This design was run with a modified .lib file in place of the original IHP SG13G2 PDK's. Gate delays, capacitances and power were changed (see the excerpt below), so these are not the results of the original IHP SG13G2. The PDK's .lef, .gds and wire RC files are unchanged.

**src/rtl/pmod_input_conditioner.sv**
```systemverilog
// PMOD input front end: two-flop synchroniser, per-channel debounce counter,
// and registered rise/fall strobes for every channel.
module pmod_input_conditioner #(
    parameter int N               = 4,
    parameter int DEBOUNCE_CYCLES = 120000
) (
    input  logic         clk,
    input  logic         rst,
    input  logic [N-1:0] pmod_in,
    output logic [N-1:0] stable_out,
    output logic [N-1:0] rise_pulse,
    output logic [N-1:0] fall_pulse,
    output logic         any_change
);

    localparam int CW = $clog2(DEBOUNCE_CYCLES + 1);
    localparam logic [CW-1:0] CNT_LAST = CW'(DEBOUNCE_CYCLES - 1);

    logic [N-1:0]  sync1_q,  sync1_d;
    logic [N-1:0]  sync2_q,  sync2_d;
    logic [N-1:0]  stable_q, stable_d;
    logic [N-1:0]  rise_q,   rise_d;
    logic [N-1:0]  fall_q,   fall_d;
    logic          any_q,    any_d;
    logic [CW-1:0] cnt_q [N];
    logic [CW-1:0] cnt_d [N];

    // A channel only commits a new level once sync2 has disagreed with it for
    // DEBOUNCE_CYCLES consecutive edges; any agreement restarts the count.
    always_comb begin
        sync1_d  = pmod_in;
        sync2_d  = sync1_q;
        stable_d = stable_q;
        rise_d   = '0;
        fall_d   = '0;
        for (int i = 0; i < N; i++) begin
            cnt_d[i] = '0;
            if (sync2_q[i] != stable_q[i]) begin
                if (cnt_q[i] == CNT_LAST) begin
                    stable_d[i] = sync2_q[i];
                    rise_d[i]   = sync2_q[i];
                    fall_d[i]   = ~sync2_q[i];
                end else begin
                    cnt_d[i] = cnt_q[i] + CW'(1);
                end
            end
        end
        any_d = |(rise_d | fall_d);
    end

    always_ff @(posedge clk) begin
        if (rst) begin
            sync1_q  <= '0;
            sync2_q  <= '0;
            stable_q <= '0;
            rise_q   <= '0;
            fall_q   <= '0;
            any_q    <= 1'b0;
            for (int i = 0; i < N; i++) begin
                cnt_q[i] <= '0;
            end
        end else begin
            sync1_q  <= sync1_d;
            sync2_q  <= sync2_d;
            stable_q <= stable_d;
            rise_q   <= rise_d;
            fall_q   <= fall_d;
            any_q    <= any_d;
            for (int i = 0; i < N; i++) begin
                cnt_q[i] <= cnt_d[i];
            end
        end
    end

    assign stable_out = stable_q;
    assign rise_pulse = rise_q;
    assign fall_pulse = fall_q;
    assign any_change = any_q;

endmodule

```
**config.mk**
```make
export PLATFORM = ihp-sg13g2
export DESIGN_NAME = pmod_input_conditioner
export DESIGN_NICKNAME = d
export VERILOG_FILES = /design/src/rtl/pmod_input_conditioner.sv
export SDC_FILE = /design/constraint.sdc
export NUM_CORES = 1
export LEC_CHECK = 0
export ABC_CLOCK_PERIOD_IN_PS = 1250
export BUFFER_PORTS_ARGS = -buffer_cell sg13g2_buf_4
export CORE_MARGIN = 20
export CORE_UTILIZATION = 30
export DETAILED_ROUTE_END_ITERATION = 6
export LIB_FILES = /design/modified/sg13g2_stdcell_typ_1p20V_25C.lib
export SETUP_SLACK_MARGIN = 0.5
export SYNTH_ARGS = -nofsm -noshare
export SYNTH_HDL_FRONTEND = slang
export SYNTH_SLANG_ARGS = --single-unit
```
**constraint.sdc**
```tcl
create_clock -name clk -period 1.25 [get_ports clk]
set_clock_uncertainty 0.05 [all_clocks]
set_input_delay 0.0625 -clock clk [delete_from_list [all_inputs] [get_ports clk]]
set_output_delay 0.0625 -clock clk [all_outputs]
set_load 0.02 [all_outputs]
```
**ihp-sg13g2_excerpts/config.mk**
```make
# From ihp-sg13g2/config.mk (excerpt)
# The design's config.mk overrides what is set with ?=.
export DONT_USE_CELLS += \
sg13g2_lgcp_1 \
sg13g2_sighold \
sg13g2_slgcp_1 \
sg13g2_dfrbp_2
export CORE_MARGIN ?= 17.5
export PLACE_DENSITY ?= 0.65
export MIN_ROUTING_LAYER    ?= Metal2
export MAX_ROUTING_LAYER    ?= Metal5
```
**ihp-sg13g2_excerpts/tech.lef**
```lef
# From ihp-sg13g2/lef/sg13g2_tech.lef (excerpt)
LAYER Metal2
  TYPE ROUTING ;
  DIRECTION VERTICAL ;
  PITCH 0.48 ;
  WIDTH 0.20 ;
END Metal2
LAYER Metal3
  TYPE ROUTING ;
  DIRECTION HORIZONTAL ;
  PITCH 0.42 ;
  WIDTH 0.20 ;
END Metal3
LAYER Metal4
  TYPE ROUTING ;
  DIRECTION VERTICAL ;
  PITCH 0.48 ;
  WIDTH 0.20 ;
END Metal4
LAYER Metal5
  TYPE ROUTING ;
  DIRECTION HORIZONTAL ;
  PITCH 0.42 ;
  WIDTH 0.20 ;
END Metal5
# From ihp-sg13g2/lef/sg13g2_stdcell.lef (excerpt)
SITE CoreSite
  CLASS CORE ;
  SIZE 0.48 BY 3.78 ;
END CoreSite
```
**ihp-sg13g2_excerpts/setRC.tcl**
```tcl
# From ihp-sg13g2/setRC.tcl (excerpt)
# kohm/um and pF/um, for estimates until the routed wires are extracted.
set_layer_rc -layer Metal2 -resistance 2.53519E-03 -capacitance 1.69121E-04
set_layer_rc -layer Metal3 -resistance 1.54329E-03 -capacitance 1.82832E-04
set_layer_rc -layer Metal4 -resistance 6.31424E-04 -capacitance 1.66454E-04
set_layer_rc -layer Metal5 -resistance 6.84051E-04 -capacitance 8.57431E-05
set_wire_rc -signal -resistance 2.07259E-03 -capacitance 1.73072E-04
set_wire_rc -clock -resistance 2.48603E-03 -capacitance 1.44812E-04
```
**ihp-sg13g2_excerpts/modified/cells.lib**
```liberty
/* modified .lib: these are not the original PDK's values */
/* An excerpt, not the whole library; the values are the modified ones that the flow read. It holds,
   for a selection of cell families, the type with the most total area after synthesis of run 1.
   Some cells of the worst setup path after layout of run 1 are included. Some of that path's arcs
   have their delay table, with only the index points near the path's slews and loads. Further
   tables are examples, with their first few index points only. Everything else is left out. */
/* /design/modified/sg13g2_stdcell_typ_1p20V_25C.lib (modified) */
library (sg13g2_stdcell_typ_1p20V_25C) {
  delay_model : table_lookup;
  capacitive_load_unit (1,pf);
  leakage_power_unit : "1pW";
  time_unit : "1ns";
  voltage_unit : "1V";
  input_threshold_pct_fall : 50;
  input_threshold_pct_rise : 50;
  nom_voltage : 1.2;
  output_threshold_pct_fall : 50;
  output_threshold_pct_rise : 50;
  slew_lower_threshold_pct_fall : 20;
  slew_lower_threshold_pct_rise : 20;
  slew_upper_threshold_pct_fall : 80;
  slew_upper_threshold_pct_rise : 80;
  power_lut_template (POWER_7x7ds1) {
    variable_1 : input_transition_time;
    variable_2 : total_output_net_capacitance;
  }
  lu_table_template (TIMING_DELAY_7x7ds1) {
    variable_1 : input_net_transition;
    variable_2 : total_output_net_capacitance;
  }
  power_lut_template (passive_POWER_7x1ds1) {
    variable_1 : input_transition_time;
  }
  cell (sg13g2_a21o_1) {
    area : 12.7008;
    cell_leakage_power : 126.637;
    pin (X) {
      direction : "output";
      function : "((A1*A2)+B1)";
    }
    pin (A1) {
      direction : "input";
      capacitance : 0.00288063;
      rise_capacitance : 0.00287258;
      fall_capacitance : 0.0028887;
    }
    pin (A2) {
      direction : "input";
      capacitance : 0.00297578;
      rise_capacitance : 0.00302247;
      fall_capacitance : 0.00292908;
    }
    pin (B1) {
      direction : "input";
      capacitance : 0.00278953;
      rise_capacitance : 0.00285772;
      fall_capacitance : 0.00272135;
    }
  }
  cell (sg13g2_a21oi_1) {
    area : 9.072;
    pin (Y) {
      direction : "output";
      function : "!((A1*A2)+B1)";
      timing () {
        related_pin : "A1";
        timing_sense : negative_unate;
        timing_type : combinational;
        cell_rise (TIMING_DELAY_7x7ds1) {
          index_1 ("0.0186, 0.0966, 0.174, 0.3294");
          index_2 ("0.001, 0.0234");
          values ( \
            "0.0605142, 0.230527", \
            "0.0937157, 0.272399", \
            "0.11189, 0.307603", \
            "0.134471, 0.369687" \
          );
        }
      }
    }
    pin (A1) {
      direction : "input";
      capacitance : 0.00319476;
      rise_capacitance : 0.00316508;
      fall_capacitance : 0.00322444;
    }
    pin (A2) {
      direction : "input";
      capacitance : 0.00323246;
      rise_capacitance : 0.00328157;
      fall_capacitance : 0.00318335;
    }
    pin (B1) {
      direction : "input";
      capacitance : 0.00305099;
      rise_capacitance : 0.00312573;
      fall_capacitance : 0.00297626;
    }
  }
  cell (sg13g2_and4_1) {
    area : 14.5152;
    cell_leakage_power : 203.558;
    pin (X) {
      direction : "output";
      function : "(A*B*C*D)";
      timing () {
        related_pin : "A";
        timing_sense : positive_unate;
        timing_type : combinational;
        cell_rise (TIMING_DELAY_7x7ds1) {
          index_1 ("0.0186, 0.0966, 0.174");
          index_2 ("0.001, 0.0234, 0.039");
          values ( \
            "0.0989912, 0.171086, 0.21073", \
            "0.125158, 0.197849, 0.237423", \
            "0.14653, 0.220019, 0.259856" \
          );
        }
      }
    }
    pin (A) {
      direction : "input";
      capacitance : 0.003057;
      rise_capacitance : 0.00303976;
      fall_capacitance : 0.00307425;
    }
    pin (B) {
      direction : "input";
      capacitance : 0.00321957;
      rise_capacitance : 0.00326404;
      fall_capacitance : 0.00317509;
    }
    pin (C) {
      direction : "input";
      capacitance : 0.00321364;
      rise_capacitance : 0.00327011;
      fall_capacitance : 0.00315716;
    }
    pin (D) {
      direction : "input";
      capacitance : 0.0032239;
      rise_capacitance : 0.00329256;
      fall_capacitance : 0.00315524;
    }
  }
  cell (sg13g2_buf_1) {
    area : 7.2576;
    cell_leakage_power : 116.936;
    pin (X) {
      direction : "output";
      function : "A";
      timing () {
        related_pin : "A";
        timing_sense : positive_unate;
        timing_type : combinational;
        cell_fall (TIMING_DELAY_7x7ds1) {
          index_1 ("0.0966, 0.174");
          index_2 ("0.001, 0.0234");
          values ( \
            "0.0837717, 0.139293", \
            "0.103313, 0.160195" \
          );
        }
      }
    }
    pin (A) {
      direction : "input";
      capacitance : 0.00190125;
      rise_capacitance : 0.00192589;
      fall_capacitance : 0.0018766;
    }
  }
  cell (sg13g2_dfrbpq_1) {
    area : 48.9888;
    cell_leakage_power : 622.83;
    pin (Q) {
      direction : "output";
      function : "IQ";
      timing () {
        related_pin : "CLK";
        timing_sense : non_unate;
        timing_type : rising_edge;
        cell_rise (TIMING_DELAY_7x7ds1) {
          index_1 ("0.0186, 0.0966");
          index_2 ("0.0234, 0.039");
          values ( \
            "0.183891, 0.219844", \
            "0.215553, 0.251601" \
          );
        }
      }
    }
    pin (CLK) {
      direction : "input";
      capacitance : 0.00304665;
      rise_capacitance : 0.00326629;
      fall_capacitance : 0.0027904;
      internal_power () {
        rise_power (passive_POWER_7x1ds1) {
          index_1 ("0.0186, 0.0966, 0.174");
          values ( \
            "0.0156865, 0.0151379, 0.0151754" \
          );
        }
      }
    }
    pin (D) {
      direction : "input";
      capacitance : 0.00156158;
      rise_capacitance : 0.00155048;
      fall_capacitance : 0.00157269;
    }
    pin (RESET_B) {
      direction : "input";
      capacitance : 0.00559533;
      rise_capacitance : 0.00560625;
      fall_capacitance : 0.00558622;
    }
    ff (IQ,IQN) {
      clear : "RESET_B'";
      clocked_on : "CLK";
      next_state : "D";
    }
  }
  cell (sg13g2_inv_1) {
    area : 5.4432;
    cell_leakage_power : 59.853;
    pin (Y) {
      direction : "output";
      function : "!(A)";
      timing () {
        related_pin : "A";
        timing_sense : negative_unate;
        timing_type : combinational;
        cell_rise (TIMING_DELAY_7x7ds1) {
          index_1 ("0.0186, 0.0966, 0.174");
          index_2 ("0.001, 0.0234, 0.039");
          values ( \
            "0.0277623, 0.114611, 0.172985", \
            "0.0537751, 0.171962, 0.232662", \
            "0.0667701, 0.217391, 0.28517" \
          );
        }
      }
    }
    pin (A) {
      direction : "input";
      capacitance : 0.00283878;
      rise_capacitance : 0.00289001;
      fall_capacitance : 0.00278755;
    }
  }
  cell (sg13g2_mux2_1) {
    area : 18.144;
    cell_leakage_power : 187.218;
    pin (X) {
      direction : "output";
      function : "(!S*A0)+(S*A1)";
      timing () {
        related_pin : "A0";
        timing_sense : positive_unate;
        timing_type : combinational;
        cell_rise (TIMING_DELAY_7x7ds1) {
          index_1 ("0.0186, 0.0966");
          index_2 ("0.001, 0.0234");
          values ( \
            "0.0629876, 0.119291", \
            "0.0913016, 0.14787" \
          );
        }
      }
    }
    pin (A0) {
      direction : "input";
      capacitance : 0.00289177;
      rise_capacitance : 0.00293593;
      fall_capacitance : 0.0028476;
    }
    pin (A1) {
      direction : "input";
      capacitance : 0.00299999;
      rise_capacitance : 0.00304398;
      fall_capacitance : 0.00295601;
    }
    pin (S) {
      direction : "input";
      capacitance : 0.00525232;
      rise_capacitance : 0.00530045;
      fall_capacitance : 0.00520419;
    }
  }
  cell (sg13g2_nand3_1) {
    area : 9.072;
    pin (Y) {
      direction : "output";
      function : "!(A*B*C)";
      timing () {
        related_pin : "B";
        timing_sense : negative_unate;
        timing_type : combinational;
        cell_fall (TIMING_DELAY_7x7ds1) {
          index_1 ("0.0186, 0.0966");
          index_2 ("0.001, 0.0234");
          values ( \
            "0.05758, 0.203734", \
            "0.085645, 0.24091" \
          );
        }
      }
    }
    pin (A) {
      direction : "input";
      capacitance : 0.00276458;
      rise_capacitance : 0.00279911;
      fall_capacitance : 0.00273005;
    }
    pin (B) {
      direction : "input";
      capacitance : 0.00288911;
      rise_capacitance : 0.00299031;
      fall_capacitance : 0.00278791;
    }
    pin (C) {
      direction : "input";
      capacitance : 0.00286;
      rise_capacitance : 0.00297624;
      fall_capacitance : 0.00274377;
    }
  }
  cell (sg13g2_nand4_1) {
    area : 10.8864;
    cell_leakage_power : 124.538;
    pin (Y) {
      direction : "output";
      function : "!(A*B*C*D)";
      timing () {
        related_pin : "A";
        timing_sense : negative_unate;
        timing_type : combinational;
        cell_fall (TIMING_DELAY_7x7ds1) {
          index_1 ("0.0966, 0.174, 0.3294");
          index_2 ("0.001, 0.0234");
          values ( \
            "0.0899465, 0.291061", \
            "0.109839, 0.326965", \
            "0.13831, 0.39185" \
          );
        }
      }
    }
    pin (A) {
      direction : "input";
      capacitance : 0.00275619;
      rise_capacitance : 0.00278637;
      fall_capacitance : 0.002726;
    }
    pin (B) {
      direction : "input";
      capacitance : 0.00288993;
      rise_capacitance : 0.0029827;
      fall_capacitance : 0.00279714;
    }
    pin (C) {
      direction : "input";
      capacitance : 0.00290791;
      rise_capacitance : 0.00301288;
      fall_capacitance : 0.00280293;
    }
    pin (D) {
      direction : "input";
      capacitance : 0.00287937;
      rise_capacitance : 0.00299642;
      fall_capacitance : 0.00276232;
    }
  }
  cell (sg13g2_nor2_1) {
    area : 7.2576;
    cell_leakage_power : 56.388;
    pin (Y) {
      direction : "output";
      function : "!(A+B)";
      internal_power () {
        related_pin : "B";
        rise_power (POWER_7x7ds1) {
          index_1 ("0.0186, 0.0966");
          index_2 ("0.001, 0.0234, 0.039");
          values ( \
            "0.00407936, 0.00484236, 0.00484694", \
            "0.00392701, 0.00437978, 0.00444465" \
          );
        }
      }
    }
    pin (A) {
      direction : "input";
      capacitance : 0.00343597;
      rise_capacitance : 0.00340376;
      fall_capacitance : 0.00346817;
    }
    pin (B) {
      direction : "input";
      capacitance : 0.00329854;
      rise_capacitance : 0.00338183;
      fall_capacitance : 0.00321523;
    }
  }
  cell (sg13g2_nor4_2) {
    area : 21.7728;
    pin (Y) {
      direction : "output";
      function : "!(A+B+C+D)";
      timing () {
        related_pin : "B";
        timing_sense : negative_unate;
        timing_type : combinational;
        cell_rise (TIMING_DELAY_7x7ds1) {
          index_1 ("0.0186, 0.0966, 0.174");
          index_2 ("0.001, 0.0468");
          values ( \
            "0.0883137, 0.316403", \
            "0.109371, 0.338564", \
            "0.123076, 0.356188" \
          );
        }
      }
    }
    pin (A) {
      direction : "input";
      capacitance : 0.00650753;
      rise_capacitance : 0.00643236;
      fall_capacitance : 0.0065827;
    }
    pin (B) {
      direction : "input";
      capacitance : 0.00646039;
      rise_capacitance : 0.00644079;
      fall_capacitance : 0.00647998;
    }
    pin (C) {
      direction : "input";
      capacitance : 0.00640943;
      rise_capacitance : 0.00644117;
      fall_capacitance : 0.00637769;
    }
    pin (D) {
      direction : "input";
      capacitance : 0.00625339;
      rise_capacitance : 0.00646211;
      fall_capacitance : 0.00604466;
    }
  }
  cell (sg13g2_o21ai_1) {
    area : 9.072;
    cell_leakage_power : 84.8488;
    pin (Y) {
      direction : "output";
      function : "!((A1+A2)*B1)";
      timing () {
        related_pin : "A1";
        timing_sense : negative_unate;
        timing_type : combinational;
        cell_rise (TIMING_DELAY_7x7ds1) {
          index_1 ("0.0186, 0.0966");
          index_2 ("0.001, 0.0234, 0.039");
          values ( \
            "0.0848887, 0.284006, 0.42035", \
            "0.121092, 0.325161, 0.461863" \
          );
        }
      }
    }
    pin (A1) {
      direction : "input";
      capacitance : 0.0030344;
      rise_capacitance : 0.00311776;
      fall_capacitance : 0.00295103;
    }
    pin (A2) {
      direction : "input";
      capacitance : 0.00300654;
      rise_capacitance : 0.00317479;
      fall_capacitance : 0.00283829;
    }
    pin (B1) {
      direction : "input";
      capacitance : 0.00288867;
      rise_capacitance : 0.00296966;
      fall_capacitance : 0.00280768;
    }
  }
  cell (sg13g2_or4_1) {
    area : 14.5152;
    cell_leakage_power : 100.528;
    pin (X) {
      direction : "output";
      function : "(A+B+C+D)";
      timing () {
        related_pin : "A";
        timing_sense : positive_unate;
        timing_type : combinational;
        cell_rise (TIMING_DELAY_7x7ds1) {
          index_1 ("0.0186, 0.0966, 0.174");
          index_2 ("0.001, 0.0234");
          values ( \
            "0.058093, 0.117984", \
            "0.0951418, 0.154901", \
            "0.120743, 0.181565" \
          );
        }
      }
    }
    pin (A) {
      direction : "input";
      capacitance : 0.00279488;
      rise_capacitance : 0.0028091;
      fall_capacitance : 0.00278065;
    }
    pin (B) {
      direction : "input";
      capacitance : 0.00269692;
      rise_capacitance : 0.00273483;
      fall_capacitance : 0.00265902;
    }
    pin (C) {
      direction : "input";
      capacitance : 0.00266154;
      rise_capacitance : 0.0027166;
      fall_capacitance : 0.00260649;
    }
    pin (D) {
      direction : "input";
      capacitance : 0.00257287;
      rise_capacitance : 0.0026855;
      fall_capacitance : 0.00246025;
    }
  }
  cell (sg13g2_tiehi) {
    area : 7.2576;
    cell_leakage_power : 44.7109;
    pin (L_HI) {
      direction : "output";
      function : "1";
    }
  }
  cell (sg13g2_xnor2_1) {
    area : 14.5152;
    cell_leakage_power : 124.651;
    pin (Y) {
      direction : "output";
      function : "!(A^B)";
      timing () {
        related_pin : "A";
        timing_sense : non_unate;
        timing_type : combinational;
        cell_rise (TIMING_DELAY_7x7ds1) {
          index_1 ("0.0186, 0.0966, 0.174");
          index_2 ("0.001, 0.0234");
          values ( \
            "0.0783304, 0.268438", \
            "0.11799, 0.31476", \
            "0.142628, 0.354768" \
          );
        }
      }
      internal_power () {
        related_pin : "B";
        rise_power (POWER_7x7ds1) {
          index_1 ("0.0186, 0.0966");
          index_2 ("0.001, 0.0234");
          values ( \
            "0.014557, 0.0144965", \
            "0.01394, 0.0142285" \
          );
        }
      }
    }
    pin (A) {
      direction : "input";
      capacitance : 0.00528448;
      rise_capacitance : 0.00531568;
      fall_capacitance : 0.00525328;
    }
    pin (B) {
      direction : "input";
      capacitance : 0.00478301;
      rise_capacitance : 0.00480303;
      fall_capacitance : 0.00476299;
    }
  }
}
```
(results with the modified .lib)
Use of the excerpt's cells after synthesis of run 1
- cells by type (library cell ; count ; area of all instances (µm²)):
    dfrbpq_1 ; 89 ; 4360.0
    xnor2_1 ; 49 ; 711.2
    nor2_1 ; 63 ; 457.2
    nand4_1 ; 22 ; 239.5
    buf_1 ; 31 ; 225.0
    nand3_1 ; 19 ; 172.4
    and4_1 ; 6 ; 87.1
    inv_1 ; 15 ; 81.6
    a21o_1 ; 6 ; 76.2
    mux2_1 ; 4 ; 72.6
    nor4_2 ; 3 ; 65.3
    a21oi_1 ; 7 ; 63.5
    or4_1 ; 3 ; 43.5
    o21ai_1 ; 3 ; 27.2
    tiehi ; 1 ; 7.3
    types not in the excerpt (14) ; 159 ; 1689.2
    total ; 480 ; 8378.9

Cell delays on the worst setup path of the routed design of run 1
With extracted wires. A load is pins plus wire; the timer also models wire resistance, so a delay can differ from the table's value at that load.
- kind: reg-to-reg
- launch clock arrival: 0.2585 ns
- arc by arc (library cell ; arc ; edges ; input wire delay (ns) ; input transition (ns) ; fanout ; output load (pF) ; arc delay (ns)):
    dfrbpq_1 ; CLK->Q ; rise->rise ; 0.0000 ; 0.0265 ; 5 ; 0.0256 ; 0.1922
    nand3_1 ; B->Y ; rise->fall ; 0.0002 ; 0.0913 ; 2 ; 0.0103 ; 0.1476
    buf_1 ; A->X ; fall->fall ; 0.0000 ; 0.1181 ; 2 ; 0.0187 ; 0.1333
    nor4_2 ; B->Y ; fall->rise ; 0.0001 ; 0.0662 ; 3 ; 0.0207 ; 0.1994
    nand4_1 ; A->Y ; rise->fall ; 0.0004 ; 0.1866 ; 1 ; 0.0039 ; 0.1407
    a21oi_1 ; A1->Y ; fall->rise ; 0.0000 ; 0.1126 ; 1 ; 0.0027 ; 0.1116
- arrival: 1.1842 ns
- data required time: 1.3536 ns
- slack: 0.1695 ns

(results with the modified .lib)
==> results.rst, run 1 <==
.. list-table::
   :header-rows: 1

   * - Metric
     - Value
   * - Hold Crit Class
     - primary input to flip-flop
   * - Maximum frequency from static timing analysis
     - 0.925 GHz
   * - Leading cell type in the layout, fill and taps excluded
     - sg13g2_tiehi
   * - Violated checks
     - fanout limit
   * - Initial Util
     - 30.9%
   * - Clk slew on worst S/H paths
     - 0.03 ns
   * - Clock Tree Buf Depth
     - 2
   * - Maximum vdd ir drop
     - 0.0132 V
   * - Via count of the first global-routing pass
     - 3775
   * - Most frequent cells in the layout
     - sg13g2_tiehi (89), sg13g2_buf_1 (63), sg13g2_dfrbpq_1 (55)
   * - Unrepaired setup endpoints after global routing
     - yes
   * - Fin crit share
     - 86.4%
   * - Setup slack of the worst register-to-register path
     - 0.17 ns
   * - Number of input and output port buffers inserted
     - 18
   * - Area of the die
     - 42900 sq um
   * - Num CTS Buffers
     - 17
   * - Number of hold violations in the final report
     - 0
   * - Mean number of vias per cell
     - 5.27
   * - Post-synthesis sequential area ratio
     - 52.0%
   * - Post-route ant nets
     - 0
   * - HPWL after detailed placement
     - 9370 um
   * - Final nets
     - 704
   * - Final setup violation count
     - 0
   * - Post-layout minimum cycle time
     - 1.08 ns
   * - Hold-critical path depth
     - 3
   * - Vias post-DR
     - 3703
   * - Pwr per Cell Area
     - 770 nW/um^2
   * - Overall global routing resource usage
     - 4.50%
   * - Post-placement setup slack
     - 0.0412 ns
   * - Number of design rule violations left after detail routing
     - 0
   * - Worst Setup Slack, final
     - 0.169 ns
   * - Critical path required time
     - 1.35 ns
   * - Worst r2r path cells
     - 5
   * - Synthesized area per cell
     - 17.5 sq um
   * - Worst rel slew slack
     - 90.6%
   * - Yosys warning total
     - 1
   * - Cell taking the most area after synthesis
     - sg13g2_dfrbpq_1
   * - Average detailed-routed wire length per instance
     - 20.3 um
   * - Cells after Synth
     - 480
   * - Tap cell count
     - 0
   * - Clock Root Buffer
     - sg13g2_buf_8
   * - Area share of the leading cell type in the synthesized netlist
     - 52.0%
   * - Min-Delay Startpoint
     - rst
   * - Max-cap violations
     - 0
   * - Wire length of the first global-routing pass
     - 22800 um
   * - Rows
     - 43
   * - Horizontal extent of the die
     - 207 um
   * - Number of antenna violations at the first check in global routing
     - 0
   * - Core region area
     - 27100 sq um
   * - Crit Path Category
     - flip-flop to flip-flop
   * - Pins over their fanout limit
     - 1
   * - Area growth from synthesis to layout
     - 43.0%
   * - Number of synthesized register bits
     - 89
   * - Clock H-tree levels
     - 4
   * - Max-slew violation count
     - 0
   * - Final RePlAce weighted congestion
     - 0.461
   * - Area post-placement
     - 9360 sq um
   * - Fill cell instance count of the final layout
     - 1528
   * - Maximum number of pins on one net before global-route repair
     - 17
   * - Detailed-route wire length
     - 14300 um
   * - Setup crit start kind
     - flip-flop
   * - Beginning of the critical path
     - cnt_q[2][7]
   * - Distinct cell type count of the synthesized netlist
     - 29
   * - Height of the die
     - 207 um
   * - Multi-input gate area in the final layout
     - 3910 sq um
   * - Critical path data arrival time
     - 1.18 ns
   * - Source-to-sink clock delay at the later pin of the worst-skew pair
     - 0.26 ns
   * - Largest driver fanout on the critical path
     - 5
   * - Number of sinks driven by the clock tree
     - 89
   * - Result of the run
     - finished, violations left
   * - Area of all sequential standard cells
     - 4420 sq um
   * - Syn Std Cell Area
     - 8380 sq um
   * - Summed area of non-filler cells in the final layout
     - 12000 sq um
   * - Sum of negative setup slack
     - 0 ns
   * - Leakage power
     - 841 nW
   * - Share of cells above drive strength 1
     - 36.7%
   * - Detailed Routing Iterations Pass 1
     - 4
   * - Total grt overflow
     - 0
   * - Worst reg2reg startpoint
     - cnt_q[2][7]
   * - Slew at the pin closest to its max-slew limit
     - 0.235 ns
   * - Endpoint kind of the worst setup timing path
     - flip-flop
   * - TritonCTS clock tree
     - built
   * - Number of DRC markers in iteration 0
     - 156
   * - I/O pin total
     - 19
   * - Count of inserted antenna diode cells
     - 0
   * - Cells taking the most area after synthesis
     - sg13g2_dfrbpq_1 (52%), sg13g2_xnor2_1 (8.5%), sg13g2_nor2_1 (5.5%), sg13g2_nor3_1 (4.0%), sg13g2_nor4_1 (3.2%)
-- critical path: stages (launching register included) --
cell and delay (ns):
sg13g2_dfrbpq_1 0.19, sg13g2_nand3_1 0.15, sg13g2_buf_1 0.13, sg13g2_nor4_2 0.20
sg13g2_nand4_1 0.14, sg13g2_a21oi_1 0.11
-- final timing paths --
check | endpoint
worst max register to register | cnt_q[2][16]
worst max-delay path | cnt_q[2][16]
worst min register to register | sync2_q[1]
worst min-delay path | sync2_q[1]
-- per-layer routing --
| layer | vias up | track usage [%] | wire, um |
|---|---|---|---|
| Metal4 | 0 | 0 | 286 |
| Metal2 | 1605 | 12.4 | 8740 |
| Metal5 | - | 0 | 0 |
| Metal3 | 68 | 6.27 | 5260 |
| Metal1 | 2030 | - | - |
-- layout make-up --
type / instances / area share [%]
Tie cell: 89 / 5.39
Sequential cell: 89 / 36.9
Multi-Input combinational cell: 321 / 32.6
Inverter: 15 / 0.696
Clock buffer: 24 / 7.10
Timing Repair Buffer: 165 / 17.3
-- flip-flops by register name, indices dropped and copies added, names as in the netlist --
| register | cells |
|---|---|
| any_change | 1 |
| cnt_q | 68 |
| fall_pulse | 4 |
| rise_pulse | 4 |
| stable_out | 4 |
| sync1_q | 4 |
| sync2_q | 4 |
-- kinds of logic after synthesis --
kind of cell    Yosys count  synth area share, %
simple gates            240                 26.4
compound gates           16                 1.99
flops                    89                 52.0
other cells               1               0.0866
mux                       4                0.866
xor+xnor                 61                 10.6
buf+inv                  69                 8.01
-- repair_timing --
action / CTS / global route
setup buffers: 73 / 18
setup endpoints to repair: 80 / 82
hold buffers: 4 / 0
cloned: 0 / 0
gates resized for setup: 145 / 57
pin swaps: 63 / 40
endpoints found under the hold margin: 4 / 0
-- cell usage after synthesis, drive strengths merged --
master / n
nor2: 63
nand3b: 2
dfrbpq: 89
a21o: 6
xnor2: 49
a21oi: 7
or4: 3
nand3: 19
nand4: 22
inv: 15
nor2b: 17
xor2: 12
tiehi: 1
buf: 54
or2: 3
o21ai: 3
mux2: 4
and2: 1
nor4: 28
nor3: 38
nand2: 23
nand2b: 13
and4: 6
and3: 2
-- per-stage QoR --
stage	instances	power, mW	utilization (%)	hold WS [ns]
2_1_floorplan	568	5.65	-	0.0868
3_3_place_gp	583	5.65	34.5	0.153
3_5_place_dp	584	5.65	34.6	0.151
4_1_cts	685	9.26	42.6	0.0457
5_1_grt	703	9.41	44.3	0.0534
6_report	703	9.23	44.3	0.0509
-- power by group --
part / internal (mW) / switching, mW
sequential: 5.51 / 0.00454
combinational: 0.0880 / 0.0776
clock: 2.69 / 0.859
Power figures use the tool's default switching activity.
==> run 2, diff against run 1 <==
Settings changed: ABC_AREA from default to 1, CELL_PAD_IN_SITES_DETAIL_PLACEMENT from default to 0, CELL_PAD_IN_SITES_GLOBAL_PLACEMENT from default to 2, PLACE_DENSITY_LB_ADDON from default to 0.1.
(results with the modified .lib)
==> run 2 against run 1 <==
Compared with the run above:
- the flow finishes with violations (fanout limit, setup timing)
- total power is 0.92% higher
- first-iteration DRC count is 72% lower
- highest routed layer unchanged
- setup slack worse by 0.25 ns
- critical path type unchanged
- largest power group unchanged
- non-clock buffer count up 15
- fmax shrank 19%
- register-to-register slack worse by 0.25 ns
- critical endpoint is now cnt_q[3][2]
==> results.rst, run 2 <==
.. list-table::
   :header-rows: 1

   * - Metric
     - Value
   * - Result of the run
     - finished, violations left
   * - Violated checks
     - fanout limit, setup timing
   * - Xor and xnor area share after synthesis
     - 0% (-11 points)
   * - Sum of negative setup slack
     - -0.749 ns (-0.749 ns)
   * - Area share of the leading cell type in the synthesized netlist
     - 60.5% (+8.5 points)
   * - Leakage power
     - 675 nW (-20%)
   * - WP depth
     - 16 (+11)
   * - Unrepaired setup endpoints after global routing
     - yes
   * - Family with the most delay on the worst path
     - buffers and inverters
   * - Number of input and output port buffers inserted
     - 18 (unchanged)
   * - Largest driver fanout on the critical path
     - 2 (-3)
   * - Number of synthesized register bits
     - 89 (unchanged)
   * - Combined buffer and inverter count along the critical path
     - 13 (+12)
   * - Number of sinks driven by the clock tree
     - 89 (unchanged)
   * - Crit Path Category
     - flip-flop to flip-flop
   * - Maximum frequency from static timing analysis
     - 0.750 GHz (-19%)
   * - Net switching power of the design
     - 0.969 mW (+2.9%)
   * - Area post-placement
     - 8740 sq um (-6.6%)
   * - Most frequent cells in the layout
     - sg13g2_buf_1 (115), sg13g2_tiehi (89), sg13g2_dfrbpq_1 (82)
   * - Critical path data arrival time
     - 1.45 ns (+0.27 ns)
   * - Final setup violation count
     - 32 (+32)
   * - Vias post-DR
     - 3267 (-12%)
   * - Metal2 Wirelength
     - 7100 um (-19%)
   * - Pins over their fanout limit
     - 1 (unchanged)
   * - Maximum vdd ir drop
     - 0.00618 V (-53%)
   * - Core region area
     - 23400 sq um (-14%)
   * - Fin crit share
     - 107% (+20 points)
   * - Hold-critical path depth
     - 3 (unchanged)
   * - Top cells by instance count after synthesis
     - sg13g2_nor2_1 (98), sg13g2_dfrbpq_1 (89), sg13g2_nor3_1 (70)
   * - Height of the die
     - 195 um (-5.9%)
   * - Maximum number of pins on one net before global-route repair
     - 17 (unchanged)
   * - Sequential Power Share
     - 59.1% (-0.6 points)
   * - Synthesized area per cell
     - 16.4 sq um (-6.2%)
   * - Post-layout minimum cycle time
     - 1.33 ns (+0.253 ns)
   * - Cells after Synth
     - 440 (-8.3%)
   * - Average detailed-routed wire length per instance
     - 16.3 um (-20%)
   * - Setup crit start kind
     - flip-flop
   * - Area of the die
     - 38000 sq um (-11%)
   * - Detailed Routing Iterations Pass 1
     - 4 (unchanged)
   * - Endpoint kind of the worst setup timing path
     - flip-flop
   * - Largest family of logic cells by synthesized area
     - simple AND/OR/NAND/NOR gates
   * - Clock H-tree levels
     - 4 (unchanged)
   * - Post-layout utilization of the core
     - 47.5% (+3.2 points)
   * - Distinct cell type count of the synthesized netlist
     - 19 (-34%)
   * - Switch share
     - 10.4% (+0.20 points)
   * - Yosys warning total
     - 1 (unchanged)
   * - Number of DRC markers in iteration 0
     - 44 (-72%)
   * - Cell taking the most area after synthesis
     - sg13g2_dfrbpq_1
   * - Tap cell count
     - 0 (unchanged)
   * - Mean number of vias per cell
     - 4.46 (-15%)
   * - Worst-path cell chain
     - nand2_2, buf_1, buf_1, buf_1, buf_1, buf_1, buf_1, buf_1, buf_1, buf_2, buf_1, buf_1, buf_2, nor2_2, buf_2, nor3_2
   * - Syn Std Cell Area
     - 7200 sq um (-14%)
   * - Num CTS Buffers
     - 17 (unchanged)
   * - Post-route ant nets
     - 0 (unchanged)
   * - Leading cell type in the layout, fill and taps excluded
     - sg13g2_buf_1
   * - Clock Root Buffer
     - sg13g2_buf_8
   * - Max-cap violations
     - 0 (unchanged)
   * - Summed area of non-filler cells in the final layout
     - 11100 sq um (-7.4%)
   * - Pwr per Cell Area
     - 839 nW/um^2 (+8.9%)
   * - Initial Util
     - 30.8% (-0.13 points)
   * - Rows
     - 40 (-7.0%)
   * - Overall global routing resource usage
     - 4.41% (-0.093 points)
   * - Critical path required time
     - 1.36 ns (about the same)
   * - Clock power frac
     - 39.4% (+0.9 points)
   * - Clock Tree Buf Depth
     - 2 (unchanged)
   * - Most used standard cell by instance count after synthesis
     - sg13g2_nor2_1
   * - Clk slew on worst S/H paths
     - 0.03 ns (about the same)
   * - Number of design rule violations left after detail routing
     - 0 (unchanged)
   * - CP max stage cell
     - sg13g2_dfrbpq_2
   * - Compound-cell area share of the yosys netlist
     - 0% (-2.0 points)
   * - Post-synthesis mux area share
     - 0% (-0.87 points)
   * - Top reg by flops
     - cnt_q
   * - Wire length of the first global-routing pass
     - 19500 um (-14%)
   * - Worst rel slew slack
     - 89.0% (-1.6 points)
   * - Post-synthesis sequential area ratio
     - 60.5% (+8.5 points)
   * - Max-slew violation count
     - 0 (unchanged)
   * - Main flop type after synthesis
     - sg13g2_dfrbpq_1
   * - Total grt overflow
     - 0 (unchanged)
   * - TritonCTS clock tree
     - built
   * - Number of hold violations in the final report
     - 0 (unchanged)
   * - Worst Setup Slack, final
     - -0.0840 ns (-0.253 ns)
   * - I/O pin total
     - 19 (unchanged)
   * - Via count of the first global-routing pass
     - 3463 (-8.3%)
   * - Fill cell instance count of the final layout
     - 1394 (-8.8%)
   * - Internal power
     - 8.35 mW (+0.70%)
   * - Horizontal extent of the die
     - 195 um (-5.9%)
   * - Detailed-route wire length
     - 11900 um (-17%)
   * - Routed wl Metal4
     - 39 um (-86%)
   * - Cells taking the most area after synthesis
     - sg13g2_dfrbpq_1 (61%), sg13g2_nor2_1 (9.9%), sg13g2_nor3_1 (8.8%), sg13g2_inv_1 (5.0%), sg13g2_nor2b_1 (3.8%)
   * - Area growth from synthesis to layout
     - 54.2%
   * - Share of cells above drive strength 1
     - 31.6% (-5.1 points)
   * - Final nets
     - 726 (+3.1%)
   * - Final RePlAce weighted congestion
     - 0.479 (+4.0%)
   * - Worst hold margin
     - 0.0758 ns (+0.0249 ns)
   * - Number of antenna violations at the first check in global routing
     - 0 (unchanged)
   * - Worst r2r path cells
     - 16 (+11)
   * - Source-to-sink clock delay at the later pin of the worst-skew pair
     - 0.28 ns (+0.02 ns)
   * - Simple-gate area share of the yosys netlist
     - 33.5% (+7.1 points)
   * - Metal3 layer wire length in the routed design
     - 4760 um (-9.6%)
   * - Number of flip-flops under the largest register name
     - 68 (unchanged)
   * - Share of power burned in combinational logic
     - 1.5% (-0.3 points)
   * - HPWL after detailed placement
     - 7860 um (-16%)
   * - Count of inserted antenna diode cells
     - 0 (unchanged)
   * - Slew at the pin closest to its max-slew limit
     - 0.275 ns (+0.0402 ns)
   * - Most common cell type on the critical path
     - sg13g2_buf_1
   * - Biggest cell delay along the critical path
     - 0.15 ns (-0.05 ns)
   * - Hold Crit Class
     - primary input to flip-flop
==> run 2: kinds of logic after synthesis <==
group | Yosys count
flip-flops | 89
AND/OR/NAND/NOR | 276
buffers and inverters | 74
other | 1
==> run 2: power by group through the flow <==
| stage | clock network [mW] | registers (mW) | logic [mW] |
|---|---|---|---|
| after floorplan | 0 | 5.55 | 0.0775 |
| after global placement | 0 | 5.55 | 0.101 |
| after detailed placement | 0 | 5.55 | 0.101 |
| after CTS | 3.75 | 5.50 | 0.135 |
| after global routing | 3.88 | 5.50 | 0.154 |
| final | 3.67 | 5.51 | 0.139 |
==> run 2: final timing paths <==
check / from / endpoint / slack [ns]
setup reg to reg: cnt_q[3][1] / cnt_q[3][2] / -0.08
setup / recovery: cnt_q[3][1] / cnt_q[3][2] / -0.08
hold / removal: rst / sync2_q[2] / 0.08
hold reg to reg: sync1_q[2] / sync2_q[2] / 0.16
==> run 2: through the flow <==
stage | worst slack [ns] | cells | total power, mW
floorplan | -0.117 | 528 | 5.63
global placement | -0.0590 | 603 | 5.65
detailed placement | -0.0652 | 603 | 5.65
CTS | -0.0369 | 707 | 9.39
global route | -0.227 | 732 | 9.54
finish | -0.0840 | 732 | 9.32
==> run 2: worst min-delay path, stage by stage <==
cell,delay [ns]
sg13g2_buf_4,0.07
sg13g2_buf_1,0.15
sg13g2_nor2b_1,0.06
==> run 2: routing by layer <==
layer	up-vias	share of wire (%)	global-route usage, %
Metal1	1955	-	-
Metal2	1302	60	11.3
Metal3	10	40	6.78
Metal4	0	0.33	0.0349
Metal5	-	0	0
==> run 2: area by class of cell <==
| type | instances | area [sq um] | area share (%) |
|---|---|---|---|
| clock buffer | 31 | 902 | 8.12 |
| inverter | 67 | 435 | 3.92 |
| multi-input combinational | 276 | 2960 | 26.6 |
| sequential | 89 | 4370 | 39.4 |
| tie | 89 | 646 | 5.82 |
| timing repair buffer | 180 | 1790 | 16.1 |
==> run 2: what timing repair did <==
action | in CTS | in global routing
hold buffers | 5 | 0
pin swaps | 22 | 26
endpoints found under the setup margin | 81 | 82
setup buffers | 68 | 25
gates resized for setup | 112 | 34
hold endpoints to repair | 5 | 0
==> run 3, diff against run 2 <==
--- a/config.mk
+++ b/config.mk
@@ -15,5 +15,5 @@
 export DETAILED_ROUTE_END_ITERATION = 6
 export LIB_FILES = /design/modified/sg13g2_stdcell_typ_1p20V_25C.lib
-export PLACE_DENSITY_LB_ADDON = 0.1
+export PLACE_DENSITY = 0.65
 export SETUP_SLACK_MARGIN = 0.5
 export SYNTH_ARGS = -nofsm -noshare
==> constraint.sdc (replaced) <==
create_clock -name clk -period 1.25 [get_ports clk]
set_clock_uncertainty 0.05 [all_clocks]
set_input_delay 0.1875 -clock clk [delete_from_list [all_inputs] [get_ports clk]]
set_output_delay 0.1875 -clock clk [all_outputs]
set_load 0.02 [all_outputs]
(results with the modified .lib)
==> run 3 against run 2 <==
Compared with the run above:
- the flow still finishes with violations (fanout limit, setup timing)
- sequential share of layout area shrank 0.41 points
- register-to-register slack gained 0.02 ns
- fmax is 1.4% higher
- clock power shrank 3%
- global-route usage fell by 0.056 points
- cell area increased by 1.5%
- final cell count decreased by 3.0%
- via count shrank 0.18%
- combinational power grew 3%
- critical path depth is 5 lower
- die area stayed put
- largest power group unchanged
==> results.rst, run 3 (synthesis results as in run 2) <==
.. list-table::
   :header-rows: 1

   * - Metric
     - Value
   * - Result of the run
     - finished, violations left
   * - Violated checks
     - fanout limit, setup timing
   * - Vias post-DR
     - 3261 (-0.18%)
   * - Clock power frac
     - 38.7% (-0.7 points)
   * - Initial Util
     - 30.8% (unchanged)
   * - Leading cell type in the layout, fill and taps excluded
     - sg13g2_buf_1
   * - Core region area
     - 23400 sq um (unchanged)
   * - Maximum number of pins on one net before global-route repair
     - 17 (unchanged)
   * - Post-layout minimum cycle time
     - 1.32 ns (-0.0188 ns)
   * - Endpoint kind of the worst setup timing path
     - flip-flop
   * - Area growth from synthesis to layout
     - 56.4%
   * - Area of all sequential standard cells
     - 4390 sq um (+0.42%)
   * - Number of input and output port buffers inserted
     - 18 (unchanged)
   * - Slew at the pin closest to its max-slew limit
     - 0.233 ns (-0.0422 ns)
   * - Worst-path cell chain
     - nand2_2, nor3_2, nand3_1, nor3_2, nand3_1, nor3_2, nand3_1, buf_2, nor2_2, nor2_2, nor3_2
   * - Mean number of vias per cell
     - 4.59 (+2.9%)
   * - Multi-input gate area in the final layout
     - 3030 sq um (+2.5%)
   * - Pwr per Cell Area
     - 818 nW/um^2 (-2.5%)
   * - Internal power
     - 8.27 mW (-0.92%)
   * - Biggest cell delay along the critical path
     - 0.15 ns (about the same)
   * - Family with the most delay on the worst path
     - simple AND/OR/NAND/NOR gates
   * - Routed wl Metal4
     - 148 um (+280%)
   * - Metal2 Wirelength
     - 7110 um (about the same)
   * - Tap cell count
     - 0 (unchanged)
   * - Height of the die
     - 195 um (unchanged)
   * - Num CTS Buffers
     - 17 (unchanged)
   * - Most frequent cells in the layout
     - sg13g2_buf_1 (94), sg13g2_tiehi (89), sg13g2_nor2_1 (74)
   * - Detailed Routing Iterations Pass 1
     - 4 (unchanged)
   * - Pins over their fanout limit
     - 1 (unchanged)
   * - Worst rel slew slack
     - 90.7% (+1.7 points)
   * - Worst Setup Slack, final
     - -0.0652 ns (+0.0188 ns)
   * - Metal3 layer wire length in the routed design
     - 4490 um (-5.5%)
   * - Share of cells above drive strength 1
     - 35.4% (+3.8 points)
   * - Average detailed-routed wire length per instance
     - 16.6 um (+1.8%)
   * - I/O pin total
     - 19 (unchanged)
   * - Clock H-tree levels
     - 4 (unchanged)
   * - Post-placement setup slack
     - -0.104 ns (-0.0388 ns)
   * - Maximum frequency from static timing analysis
     - 0.760 GHz (+1.4%)
   * - Share of power burned in combinational logic
     - 1.6% (about the same)
   * - Final nets
     - 711 (-2.1%)
   * - Summed area of non-filler cells in the final layout
     - 11300 sq um (+1.5%)
   * - Metal3 GRT Util
     - 6.43% (-0.35 points)
   * - Crit Path Category
     - flip-flop to flip-flop
   * - Number of hold violations in the final report
     - 0 (unchanged)
   * - Metal2 Use GR
     - 11.6% (+0.23 points)
   * - Net switching power of the design
     - 0.946 mW (-2.4%)
   * - Wire length of the first global-routing pass
     - 19300 um (-0.99%)
   * - Horizontal extent of the die
     - 195 um (unchanged)
   * - Metal4 Usage GRT
     - 0% (-0.035 points)
   * - Switch share
     - 10.3% (-0.14 points)
   * - Maximum vdd ir drop
     - 0.0142 V (+130%)
   * - Fin crit share
     - 105% (-1.5 points)
   * - Count of inserted antenna diode cells
     - 0 (unchanged)
   * - Combined buffer and inverter count along the critical path
     - 1 (-12)
   * - Max-slew violation count
     - 0 (unchanged)
   * - Final setup violation count
     - 10 (-69%)
   * - Overall global routing resource usage
     - 4.35% (-0.056 points)
   * - Max-cap violations
     - 0 (unchanged)
   * - Critical path required time
     - 1.37 ns (about the same)
   * - Hold Crit Class
     - flip-flop to flip-flop
   * - Busiest layer in global routing
     - Metal2
   * - CP max stage cell
     - sg13g2_dfrbpq_2
   * - Setup crit start kind
     - flip-flop
   * - Number of flip-flops under the largest register name
     - 68 (unchanged)
   * - Top reg by flops
     - cnt_q
   * - Source-to-sink clock delay at the later pin of the worst-skew pair
     - 0.27 ns (about the same)
   * - Most common cell type on the critical path
     - sg13g2_nor3_2
   * - Number of antenna violations at the first check in global routing
     - 0 (unchanged)
   * - Clock Tree Buf Depth
     - 2 (unchanged)
   * - Via count of the first global-routing pass
     - 3449 (-0.40%)
   * - Sequential Power Share
     - 59.7% (+0.6 points)
   * - Critical path data arrival time
     - 1.43 ns (-0.02 ns)
   * - Clk slew on worst S/H paths
     - 0.03 ns (about the same)
   * - Area of the die
     - 38000 sq um (unchanged)
   * - HPWL after detailed placement
     - 7720 um (-1.8%)
   * - Post-route ant nets
     - 0 (unchanged)
   * - Detailed-route wire length
     - 11800 um (-1.2%)
   * - TritonCTS clock tree
     - built
   * - Sum of negative setup slack
     - -0.214 ns (+0.535 ns)
   * - Number of sinks driven by the clock tree
     - 89 (unchanged)
   * - Leakage power
     - 671 nW (-0.62%)
   * - Number of design rule violations left after detail routing
     - 0 (unchanged)
   * - Fill cell instance count of the final layout
     - 1417 (+1.6%)
   * - Area post-placement
     - 8710 sq um (-0.37%)
   * - Final RePlAce weighted congestion
     - 0.482 (+0.67%)
   * - Number of DRC markers in iteration 0
     - 64 (+45%)
   * - Largest driver fanout on the critical path
     - 3 (+1)
   * - Clock Root Buffer
     - sg13g2_buf_8
   * - Post-layout utilization of the core
     - 48.2% (+0.70 points)
   * - Rows
     - 40 (unchanged)
   * - Total grt overflow
     - 0 (unchanged)
   * - Unrepaired setup endpoints after global routing
     - yes
## run 3: changes by cell type in the layout (fill, tap and decap cells not counted), moves of 2 or more
cell             before  now
sg13g2_dfrbpq_1      82   72
sg13g2_buf_1        115   94
sg13g2_nor3_1        21   12
sg13g2_buf_16        17   19
sg13g2_dfrbpq_2       7   17
sg13g2_buf_4         27   12
sg13g2_buf_2         34   29
sg13g2_nor3_2        60   69
sg13g2_buf_8         13   30
## run 3: path summary, 6_finish.rpt
path	from	endpoint	slack, ns	cells past startpoint
setup / recovery	cnt_q[1][1]	cnt_q[1][15]	-0.07	11
setup reg to reg	cnt_q[1][1]	cnt_q[1][15]	-0.07	11
hold / removal	sync1_q[1]	sync2_q[1]	0.16	1
hold reg to reg	sync1_q[1]	sync2_q[1]	0.16	1
## run 3: metrics by stage
step | instances | power (mW) | hold WS (ns)
floorplan | 528 | 5.63 | 0.153
finish | 710 | 9.22 | 0.161
global placement | 598 | 5.65 | 0.156
global route | 710 | 9.41 | 0.159
CTS | 690 | 9.28 | 0.00192
detailed placement | 598 | 5.65 | 0.156
## run 3: timing repair
| action | in CTS | in global routing |
|---|---|---|
| setup buffers | 65 | 18 |
| hold buffers | 3 | 2 |
| pin swaps | 15 | 28 |
| gates resized for setup | 115 | 72 |
| endpoints found under the setup margin | 94 | 94 |
| endpoints found under the hold margin | 3 | 2 |
## run 3: metal layers
metal | vias to the layer above | part of all wire (%)
Metal1 | 1925 | -
Metal2 | 1308 | 60
Metal3 | 28 | 38
Metal4 | 0 | 1.3
Metal5 | - | 0
## run 3: power groups by stage
stage / clock [mW] / sequential [mW] / combinational, mW
floorplan: 0 / 5.55 / 0.0775
global placement: 0 / 5.55 / 0.100
detailed placement: 0 / 5.55 / 0.100
CTS: 3.65 / 5.50 / 0.127
global route: 3.75 / 5.50 / 0.159
finish: 3.57 / 5.51 / 0.143
## run 3: worst register-to-register path, stage by stage (launching register included)
cell	delay (ns)
sg13g2_dfrbpq_2	0.15
sg13g2_nand2_2	0.06
sg13g2_nor3_2	0.07
sg13g2_nand3_1	0.14
sg13g2_nor3_2	0.09
sg13g2_nand3_1	0.15
sg13g2_nor3_2	0.09
sg13g2_nand3_1	0.12
sg13g2_buf_2	0.12
sg13g2_nor2_2	0.08
sg13g2_nor2_2	0.04
sg13g2_nor3_2	0.05
## run 3: final cells by class
type                    count  share of cell area, %
multi-input cells         276                   26.9
flip-flops and latches     89                   39.0
tie cells                  89                   5.73
repair buffers            165                   17.0
clock buffers              24                   7.55
inverters                  67                   3.83
